===== src/rtl/trace_player_pkg.sv =====
// trace_player_pkg: shared types and helpers for the trace player.
//   entry_kind_e : two-bit entry kind at the top of every trace entry
//   state_e      : replay FSM states
//   entry_bits() : trace entry width derived from the field widths
package trace_player_pkg;

    typedef enum logic [1:0] {
        KindIdle    = 2'b00,
        KindPush    = 2'b01,
        KindPop     = 2'b10,
        KindPushPop = 2'b11
    } entry_kind_e;

    typedef enum logic [1:0] {
        StIssue = 2'b00,
        StGap   = 2'b01,
        StDone  = 2'b10
    } state_e;

    // Kind field plus the wider of the idle-count payload and the push payload.
    function automatic int unsigned entry_bits(input int unsigned idle_bits,
                                               input int unsigned prio_bits,
                                               input int unsigned tree_bits,
                                               input int unsigned mtw,
                                               input int unsigned ptw);
        int unsigned idle_w;
        int unsigned push_w;
        idle_w = idle_bits + 1;
        push_w = prio_bits + tree_bits + mtw + ptw;
        return 2 + ((idle_w > push_w) ? idle_w : push_w);
    endfunction

endpackage


===== src/rtl/trace_player_fifo.sv =====
// trace_player_fifo: synchronous FIFO with full/empty flags, no bypass.
// Ports:
//   i_clk, i_arst_n   clock, asynchronous active-low reset (clears pointers only)
//   wr_en, wr_data    write request; ignored while full
//   rd_en             pop the head; ignored while empty
//   rd_data           current head (valid when !empty)
//   full, empty       occupancy flags
module trace_player_fifo #(
    parameter int unsigned WIDTH = 8,
    parameter int unsigned DEPTH = 8
) (
    input  logic             i_clk,
    input  logic             i_arst_n,
    input  logic             wr_en,
    input  logic [WIDTH-1:0] wr_data,
    input  logic             rd_en,
    output logic [WIDTH-1:0] rd_data,
    output logic             full,
    output logic             empty
);

    localparam int unsigned AW = $clog2(DEPTH);
    localparam logic [AW:0] PTR_ONE = (AW + 1)'(1);

    logic [WIDTH-1:0] mem [DEPTH];
    // Pointers carry one extra wrap bit to tell full from empty.
    logic [AW:0] wr_ptr_q;
    logic [AW:0] rd_ptr_q;
    logic        do_wr;
    logic        do_rd;

    assign empty   = (wr_ptr_q == rd_ptr_q);
    assign full    = (wr_ptr_q[AW] != rd_ptr_q[AW]) &&
                     (wr_ptr_q[AW-1:0] == rd_ptr_q[AW-1:0]);
    assign do_wr   = wr_en && !full;
    assign do_rd   = rd_en && !empty;
    assign rd_data = mem[rd_ptr_q[AW-1:0]];

    always_ff @(posedge i_clk) begin
        if (do_wr) begin
            mem[wr_ptr_q[AW-1:0]] <= wr_data;
        end
    end

    always_ff @(posedge i_clk or negedge i_arst_n) begin
        if (!i_arst_n) begin
            wr_ptr_q <= '0;
            rd_ptr_q <= '0;
        end else begin
            if (do_wr) begin
                wr_ptr_q <= wr_ptr_q + PTR_ONE;
            end
            if (do_rd) begin
                rd_ptr_q <= rd_ptr_q + PTR_ONE;
            end
        end
    end

endmodule


===== src/rtl/trace_player.sv =====
// trace_player: buffers typed trace entries and replays them to a PIFO tree as
// registered push / pop / push+pop strobes or idle gaps.
// Ports:
//   i_clk, i_arst_n                       clock, asynchronous active-low reset
//   i_trace_valid/last/data, o_trace_ready entry stream (accept on valid && ready)
//   i_pifo_ready                          PIFO accepts a command this cycle
//   o_push, o_push_priority/tree_id/data  registered push command
//   o_pop, o_pop_tree_id                  registered pop command
//   o_busy                                FIFO non-empty, gap running or strobe out
//   o_done                                sticky, last entry fully replayed
// Build option TRACE_PLAYER_STATS_EN adds saturating 32-bit counters
//   o_push_cnt, o_pop_cnt, o_stall_cnt.
module trace_player
    import trace_player_pkg::*;
#(
    parameter int unsigned IDLECYCLE    = 1024,
    parameter int unsigned PRIORITY_NUM = 16,
    parameter int unsigned TREE_NUM     = 4,
    parameter int unsigned PTW          = 16,
    parameter int unsigned MTW          = $clog2(TREE_NUM),
    parameter int unsigned FIFO_DEPTH   = 8,
    localparam int unsigned IDLECYCLE_BITS = $clog2(IDLECYCLE),
    localparam int unsigned PRIORITY_BITS  = $clog2(PRIORITY_NUM),
    localparam int unsigned TREE_NUM_BITS  = $clog2(TREE_NUM),
    localparam int unsigned ENTRY_BITS     =
        entry_bits(IDLECYCLE_BITS, PRIORITY_BITS, TREE_NUM_BITS, MTW, PTW)
) (
    input  logic                      i_clk,
    input  logic                      i_arst_n,
    input  logic                      i_trace_valid,
    input  logic                      i_trace_last,
    input  logic [ENTRY_BITS-1:0]     i_trace_data,
    output logic                      o_trace_ready,
    input  logic                      i_pifo_ready,
    output logic                      o_push,
    output logic [PRIORITY_BITS-1:0]  o_push_priority,
    output logic [TREE_NUM_BITS-1:0]  o_push_tree_id,
    output logic [MTW+PTW-1:0]        o_push_data,
    output logic                      o_pop,
    output logic [TREE_NUM_BITS-1:0]  o_pop_tree_id,
    output logic                      o_busy,
    output logic                      o_done
`ifdef TRACE_PLAYER_STATS_EN
    ,
    output logic [31:0]               o_push_cnt,
    output logic [31:0]               o_pop_cnt,
    output logic [31:0]               o_stall_cnt
`endif
);

    localparam int unsigned DW = MTW + PTW;
    localparam int unsigned CW = IDLECYCLE_BITS + 1;

    // Ingress FIFO; the top bit of each slot stores the last flag.
    logic                  fifo_wr;
    logic                  fifo_rd;
    logic                  fifo_full;
    logic                  fifo_empty;
    logic [ENTRY_BITS:0]   head;

    assign o_trace_ready = !fifo_full;
    assign fifo_wr       = i_trace_valid && !fifo_full;

    trace_player_fifo #(
        .WIDTH (ENTRY_BITS + 1),
        .DEPTH (FIFO_DEPTH)
    ) u_fifo (
        .i_clk    (i_clk),
        .i_arst_n (i_arst_n),
        .wr_en    (fifo_wr),
        .wr_data  ({i_trace_last, i_trace_data}),
        .rd_en    (fifo_rd),
        .rd_data  (head),
        .full     (fifo_full),
        .empty    (fifo_empty)
    );

    // Head field decode.
    entry_kind_e              head_kind;
    logic                     head_last;
    logic [CW-1:0]            head_n;
    logic [DW-1:0]            head_data;
    logic [TREE_NUM_BITS-1:0] head_tree;
    logic [PRIORITY_BITS-1:0] head_prio;
    logic                     head_is_push;
    logic                     head_is_pop;

    assign head_last    = head[ENTRY_BITS];
    assign head_kind    = entry_kind_e'(head[ENTRY_BITS-1 -: 2]);
    assign head_n       = head[CW-1:0];
    assign head_data    = head[DW-1:0];
    assign head_tree    = head[DW +: TREE_NUM_BITS];
    assign head_prio    = head[DW+TREE_NUM_BITS +: PRIORITY_BITS];
    assign head_is_push = (head_kind == KindPush) || (head_kind == KindPushPop);
    assign head_is_pop  = (head_kind == KindPop) || (head_kind == KindPushPop);

    state_e                   state_q, state_d;
    logic [CW-1:0]            cnt_q, cnt_d;
    logic                     gap_last_q, gap_last_d;
    logic                     push_q, push_d;
    logic                     pop_q, pop_d;
    logic [PRIORITY_BITS-1:0] prio_q, prio_d;
    logic [TREE_NUM_BITS-1:0] tree_q, tree_d;
    logic [DW-1:0]            data_q, data_d;
    logic [TREE_NUM_BITS-1:0] pop_tree_q, pop_tree_d;

    always_comb begin
        state_d    = state_q;
        cnt_d      = cnt_q;
        gap_last_d = gap_last_q;
        fifo_rd    = 1'b0;
        // Outputs fall back to the PIFO idle values whenever nothing is issued.
        push_d     = 1'b0;
        pop_d      = 1'b0;
        prio_d     = '1;
        tree_d     = '0;
        data_d     = '1;
        pop_tree_d = '0;

        case (state_q)
            StIssue: begin
                if (!fifo_empty) begin
                    if (head_kind == KindIdle) begin
                        // Idle entries never wait on the PIFO.
                        fifo_rd = 1'b1;
                        if (head_n != '0) begin
                            cnt_d      = head_n;
                            gap_last_d = head_last;
                            state_d    = StGap;
                        end else if (head_last) begin
                            state_d = StDone;
                        end
                    end else if (i_pifo_ready) begin
                        fifo_rd = 1'b1;
                        push_d  = head_is_push;
                        pop_d   = head_is_pop;
                        if (head_is_push) begin
                            prio_d = head_prio;
                            tree_d = head_tree;
                            data_d = head_data;
                        end
                        if (head_is_pop) begin
                            pop_tree_d = head_tree;
                        end
                        if (head_last) begin
                            state_d = StDone;
                        end
                    end
                end
            end
            StGap: begin
                // The dequeue cycle plus N gap cycles gives N+1 quiet cycles.
                if (cnt_q == CW'(1)) begin
                    state_d = gap_last_q ? StDone : StIssue;
                end else begin
                    cnt_d = cnt_q - CW'(1);
                end
            end
            StDone: begin
                state_d = StDone;
            end
            default: begin
                state_d = StIssue;
            end
        endcase
    end

    always_ff @(posedge i_clk or negedge i_arst_n) begin
        if (!i_arst_n) begin
            state_q    <= StIssue;
            cnt_q      <= '0;
            gap_last_q <= 1'b0;
            push_q     <= 1'b0;
            pop_q      <= 1'b0;
            prio_q     <= '1;
            tree_q     <= '0;
            data_q     <= '1;
            pop_tree_q <= '0;
        end else begin
            state_q    <= state_d;
            cnt_q      <= cnt_d;
            gap_last_q <= gap_last_d;
            push_q     <= push_d;
            pop_q      <= pop_d;
            prio_q     <= prio_d;
            tree_q     <= tree_d;
            data_q     <= data_d;
            pop_tree_q <= pop_tree_d;
        end
    end

    assign o_push          = push_q;
    assign o_pop           = pop_q;
    assign o_push_priority = prio_q;
    assign o_push_tree_id  = tree_q;
    assign o_push_data     = data_q;
    assign o_pop_tree_id   = pop_tree_q;
    // A strobe on the outputs still counts as a command in progress.
    assign o_busy          = !fifo_empty || (state_q == StGap) || push_q || pop_q;
    assign o_done          = (state_q == StDone);

`ifdef TRACE_PLAYER_STATS_EN
    logic        stall;
    logic [31:0] push_cnt_q;
    logic [31:0] pop_cnt_q;
    logic [31:0] stall_cnt_q;

    assign stall = (state_q == StIssue) && !fifo_empty && (head_kind != KindIdle) &&
                   !i_pifo_ready;

    always_ff @(posedge i_clk or negedge i_arst_n) begin
        if (!i_arst_n) begin
            push_cnt_q  <= '0;
            pop_cnt_q   <= '0;
            stall_cnt_q <= '0;
        end else begin
            if (push_d && (push_cnt_q != '1)) begin
                push_cnt_q <= push_cnt_q + 32'd1;
            end
            if (pop_d && (pop_cnt_q != '1)) begin
                pop_cnt_q <= pop_cnt_q + 32'd1;
            end
            if (stall && (stall_cnt_q != '1)) begin
                stall_cnt_q <= stall_cnt_q + 32'd1;
            end
        end
    end

    assign o_push_cnt  = push_cnt_q;
    assign o_pop_cnt   = pop_cnt_q;
    assign o_stall_cnt = stall_cnt_q;
`endif

endmodule


===== config.mk =====
export PLATFORM = asap7
export DESIGN_NAME = trace_player
export DESIGN_NICKNAME = d
export VERILOG_FILES = /design/src/rtl/trace_player_pkg.sv /design/src/rtl/trace_player_fifo.sv /design/src/rtl/trace_player.sv
export SDC_FILE = /design/constraint.sdc
export NUM_CORES = 1
export LEC_CHECK = 0
export BUFFER_PORTS_ARGS = -buffer_cell BUFx2_ASAP7_75t_R
export CAP_MARGIN = 20
export CORE_MARGIN = 1.2
export CORE_UTILIZATION = 55
export CORNER = WC
export DETAILED_ROUTE_END_ITERATION = 8
export GPL_TIMING_DRIVEN = 0
export PLACE_DENSITY = 0.71
export SLEW_MARGIN = 15
export SYNTH_ARGS = -nofsm -noshare
export SYNTH_HDL_FRONTEND = slang
export SYNTH_SLANG_ARGS = --single-unit

===== constraint.sdc =====
# times in ps, capacitances in fF
create_clock -name i_clk -period 1200 [get_ports i_clk]
set_input_delay 240 -clock i_clk [delete_from_list [all_inputs] [get_ports i_clk]]
set_output_delay 240 -clock i_clk [all_outputs]
set_load 2 [all_outputs]

; Yosys cells after proc, flatten, opt, wreduce, memory -nomap -nowiden
; Memory sizes are Yosys's and may differ from the RTL's.
; Index checks and enable logic that the tools add are counted.
[word_totals]
output_inout_bits = 31
regBits = 50
elab_cells = 96
memories = 1
mem_bits_rw = 216
input_bits = 31
[op_classes]
eq_ne = 15
reduce_logical = 18
n_addsub = 3
mux = 47
bitwise_logic = 1
[memory_table]
columns = name, depth, width, rd, rd_clocked_by_memory_dff, write_ports, line_no
row1 = u_fifo.mem, 8, 27, 1, 0, 1, trace_player_fifo.sv:25  ; logic [WIDTH-1:0] mem [DEPTH];
[op_table]
columns = operator, n
row1 = $mux W18, 5
row2 = $mux W11, 4
row3 = $mux W2, 17
row4 = $pmux W11 S2, 1
row5 = $mux W4, 5
row6 = $mux W1, 14
row7 = $eq A11 B1 Y1 const B, 1
row8 = $reduce_bool A11 Y1, 1
row9 = $sub A11 B1 Y11 const B, 1
row10 = $ne A2 B2 Y1 const B, 5
row11 = $add A4 B1 Y4 const B, 2
row12 = $eq A2 B2 Y1 const B, 3
row13 = $pmux W2 S3, 1
row14 = $logic_or A1 B1 Y1, 5
row15 = $reduce_and A5 Y1, 1
row16 = $eq A2 B1 Y1 const B, 2
row17 = $eq A4 B4 Y1, 1
row18 = $logic_and A1 B1 Y1, 4
row19 = $logic_not A2 Y1, 2
row20 = $reduce_and A4 Y1, 1
row21 = $eq A3 B3 Y1, 1
row22 = $ne A3 B3 Y1 const B, 1
row23 = $reduce_and A3 Y1, 1
row24 = $logic_not A1 Y1, 2
row25 = other kinds (3), 3

; Depth between registers and ports, before layout
; An unclocked memory read counts as a cell.
[depth]
word_depth = 8
depth_mapped = 11
ltp_nobuf = 8

; By module
; Synthesis repeated with hierarchy kept, for this count alone.
[hier_totals]
cells_unflattened = 1527
area_unflattened_um2 = 189.657
[by_module_without_submodules]
columns = module, area_each_um2, cells_each, n_inst, seq_area_each_um2
row1 = trace_player_fifo, 159.899, 1326, 1, 66.018
row2 = trace_player, 29.758, 201, 1, 15.921

; Worst setup path before layout
; OpenSTA, ideal clock, no wires.
[synth_timing]
path_type = flip-flop to output port
start = register u_fifo.rd_ptr_q[2]
end = output o_busy
arrival_time_ps = 355.5
path_buffers = 1
stages_incl_launch_ff = 7
setup_slack_ps = 604.5
t_required_ps = 960.0
path_cell_list = DFFASRHQNx1 -> BUFx3 -> XNOR2x2 -> AND3x1 -> AND2x2 -> AND4x1 -> INVx1
[synth_via]
elab_chain_len = 5
[synth_lines]
columns = element, line_no
row1 = from (decl), trace_player_fifo.sv:28  ; logic [AW:0] rd_ptr_q;
row2 = from (signal assigned), trace_player_fifo.sv:54  ; rd_ptr_q <= rd_ptr_q + PTR_ONE;
row3 = $eq A4 B4 Y1, trace_player_fifo.sv:32  ; assign empty = (wr_ptr_q == rd_ptr_q);
row4 = $logic_not A1 Y1, trace_player.sv:199  ; assign o_busy = !fifo_empty || (state_q == StGap) || push_q || pop_q;
row5 = $logic_or A1 B1 Y1 (3 in a row), trace_player.sv:199
row6 = to (decl), trace_player.sv:41  ; output logic o_busy,
; No other way between the ends.

; Worst setup path in the final report
; Ends and elaborated chain as after synthesis.

==> flow_metrics.env <==
export IMPL_finalHoldViolations=0
export IMPL_path_clk_slew_ps=23
export IMPL_period_share_pct=66.0
export IMPL_ys_ff_latch=266
export IMPL_combinationalPowerShare_pct=31.7
export IMPL_place_hpwl_microns=2800
export IMPL_swShare_pct=29.1
export IMPL_path_class="reg -> out"
export IMPL_first_pass_iters=4
export IMPL_post_route_util_pct=62.9
export IMPL_antenna_cells=0
export IMPL_end_kind="output pin"
export IMPL_power_density_nw_per_um2=4550
export IMPL_peakVddDrop_uv=1320
export IMPL_ios=62
export IMPL_rows=65
export IMPL_m2Wirelength_microns=1610
export IMPL_place_ws_ps=556
export IMPL_num_vias=12298
export IMPL_path_cells="BUFx3 -> XNOR2x2 -> AND3x1 -> AND2x2 -> AND4x1 -> INVx1 -> BUFx2"
export IMPL_rsz0062_at_grt="false"
export IMPL_fp_dieW_microns=20.3
export IMPL_cts_tree="built"
export IMPL_initial_core_util_pct=56.4
export IMPL_maxSlewHeadroom_pct=62.9
export IMPL_layout_nets=1514
export IMPL_globalplace_congestion=0.578
export IMPL_slew_viol_final=0
export IMPL_synth_avg_cell_area_sq_um=0.133
export IMPL_maxCapViolCount=0
export IMPL_fin_crit_ps=792
export IMPL_critPathArrivalTime_ps=552
export IMPL_syn_inst=1334
export IMPL_grt_overflow=0
export IMPL_cpMaxStageDelayCell="DFFASRHQNx1"
export IMPL_worst_slack_ps=408
export IMPL_clock_latency_ps=135
export IMPL_p_leak_nw=2300
export IMPL_multi_input_comb_area_sq_um=81.9
export IMPL_fin_skew_ps=9.89
export IMPL_p_int_w=0.000634
export IMPL_synth_seq_area_share_pct=46.3
export IMPL_core_sq_um=314
export IMPL_start_kind="flip-flop"
export IMPL_grt_pass1_vias=10890
export IMPL_numCtsBuffers=35
export IMPL_grt_pass1_wl_microns=6120
export IMPL_die_area_sq_um=414
export IMPL_wirelength_microns=4090
export IMPL_pwr_share_clk_pct=20.8
export IMPL_tns_ps=0
export IMPL_ys_warn_count=1
export IMPL_regArea_sq_um=81.9
export IMPL_switching_power_w=0.000261
export IMPL_status="completed"
export IMPL_cp_required_ps=960
export IMPL_netlist_area_sq_um=177
export IMPL_critPathMaxFanout=10
export IMPL_cts_sinks=266
export IMPL_num_fill_cells=1697
export IMPL_cts_setup_buffers=0
export IMPL_drt_iter0_markers=289
export IMPL_die_h_microns=20.3
export IMPL_cts_resized=0
export IMPL_antenna_left=0
export IMPL_synthDistinctLibCells=38
export IMPL_hp_class="reg -> reg"
export IMPL_viasPerCell=7.51
export IMPL_grt_max_degree=21
export IMPL_cts_buffer_depth=3
export IMPL_port_buffers=61
export IMPL_syn_to_final_growth_pct=11.5
export IMPL_p_seq_share_pct=47.4
export IMPL_clock_root_buffer="BUFx4"
export IMPL_grt_use_total_pct=11.9
export IMPL_wl_per_cell_microns=2.49
export IMPL_h_tree_depth=2
export IMPL_wl_m4_microns=489
export IMPL_setup_violations_final=0
export IMPL_drc=0
export IMPL_fmax_mhz=1260
export IMPL_drive_gt1_share_pct=28.5
export IMPL_max_stage_delay_ps=124
export IMPL_dr_wl_m3_microns=1900
export IMPL_tightest_slew_ps=119
export IMPL_holdBufCountCts=0
==> state kept, by name, indices dropped and copies added (netlist names) <==
name,count
u_fifo.mem,216
gap_last_q,1
o_push,1
o_push_data,18
u_fifo.wr_ptr_q,4
o_push_tree_id,2
state_q,2
o_pop_tree_id,2
u_fifo.rd_ptr_q,4
o_pop,1
o_push_priority,4
cnt_q,11
==> final cells by class <==
class                      count  area share [%]
tie                           50            1.11
inverter                     115            2.63
timing repair buffer          63            2.53
multi-input combinational    857            41.5
sequential                   266            41.6
clock inverter                 1          0.0222
clock buffer                  61            4.72
buffer                        95            3.97
tap                          130            1.92
==> layout by cell type (no fill, tap or decap), types with 23 or more instances in the layout <==
master,n
INVx1,113
OA211x2,62
AO21x1,185
BUFx8,37
TIEHIx1,50
DFFHQNx1,216
AND2x2,32
AOI21x1,23
BUFx3,32
OA21x2,62
OR3x1,44
NOR2x1,169
NAND2x1,173
AND3x1,23
BUFx2,128
DFFASRHQNx1,50
==> power groups by stage <==
stage | clock network [W] | registers (W) | logic (W)
detailed placement | 0 | 0.000432 | 0.000282
CTS | 0.000188 | 0.000426 | 0.000283
floorplan | 0 | 0.000426 | 0.000249
finish | 0.000187 | 0.000426 | 0.000285
global placement | 0 | 0.000431 | 0.000279
global route | 0.000195 | 0.000431 | 0.000300
==> path summary, 6_finish.rpt <==
kind	from	endpoint	slack, ps	depth (start not counted)
max in group asynchronous	i_arst_n	o_push_data[7]	945	3
worst min register to register	gap_last_q	gap_last_q	84	1
min in group asynchronous	i_arst_n	u_fifo.rd_ptr_q[2]	110	1
worst max-delay path	u_fifo.rd_ptr_q[2]	o_busy	408	7
worst max register to register	u_fifo.rd_ptr_q[2]	cnt_q[6]	542	10
worst min-delay path	gap_last_q	gap_last_q	84	1
==> cells in the mapped netlist (all sizes together) <==
| cell type | count | area (sq um) |
|---|---|---|
| AND2 | 33 | 2.95 |
| AND3 | 23 | 2.01 |
| AND4 | 2 | 0.204 |
| AND5 | 1 | 0.117 |
| AO21 | 185 | 16.2 |
| AO211 | 1 | 0.233 |
| AO22 | 12 | 1.71 |
| AO221 | 10 | 1.46 |
| AO32 | 2 | 0.233 |
| AO33 | 12 | 1.75 |
| AOI21 | 23 | 2.68 |
| BUF | 95 | 7.83 |
| DFFASRHQN | 50 | 19.0 |
| DFFHQN | 216 | 63.0 |
| INV | 115 | 5.19 |
| NAND2 | 173 | 15.1 |
| NOR2 | 169 | 14.8 |
| NOR3 | 2 | 0.321 |
| OA21 | 62 | 6.33 |
| OA211 | 62 | 7.23 |
| OA22 | 1 | 0.146 |
| OA31 | 1 | 0.219 |
| OAI21 | 5 | 0.583 |
| OR2 | 17 | 1.49 |
| OR3 | 44 | 3.85 |
| OR4 | 7 | 0.714 |
| TIEHI | 1 | 0.0437 |
| XNOR2 | 8 | 1.28 |
| XOR2 | 2 | 0.321 |
==> metrics by stage <==
| stage | cells | power (W) | area, sq um | hold WS [ps] |
|---|---|---|---|---|
| final | 1638 | 0.000898 | 197 | 84.1 |
| after global routing | 1638 | 0.000926 | 197 | 87.7 |
| after CTS | 1638 | 0.000896 | 197 | 84.3 |
| after detailed placement | 1576 | 0.000713 | 188 | 84.4 |
| after global placement | 1574 | 0.000710 | 187 | 84.5 |
| after floorplan | 1383 | 0.000675 | 179 | 80.2 |
==> per-layer routing <==
layer / up-vias / global-route usage (%) / part of all wire, %
M2: 6801 / 30.7 / 39
M1: 4665 / - / -
M4: 78 / 2.28 / 12
M3: 752 / 23.1 / 47
M5: 2 / 1.85 / 1.9
M7: - / 0 / 0
M6: 0 / 0 / 0.024
==> critical path: cells and delay by family (launching register included) <==
family / cells / cell delay [ps]
and+or+nand+nor: 3 / 135
DFF: 1 / 124
xor gates and xnor gates: 1 / 49
buffers and inverters: 3 / 107
==> logic make-up after synthesis <==
| group | synth area share, % |
|---|---|
| buffers and inverters | 7.36 |
| AND/OR/NAND/NOR | 23.5 |
| AO/OA/AOI/OAI | 21.9 |
| flip-flops | 46.3 |
| XOR/XNOR | 0.906 |
| other | 0.0247 |
Note: power is estimated with default switching activity, not from simulation.
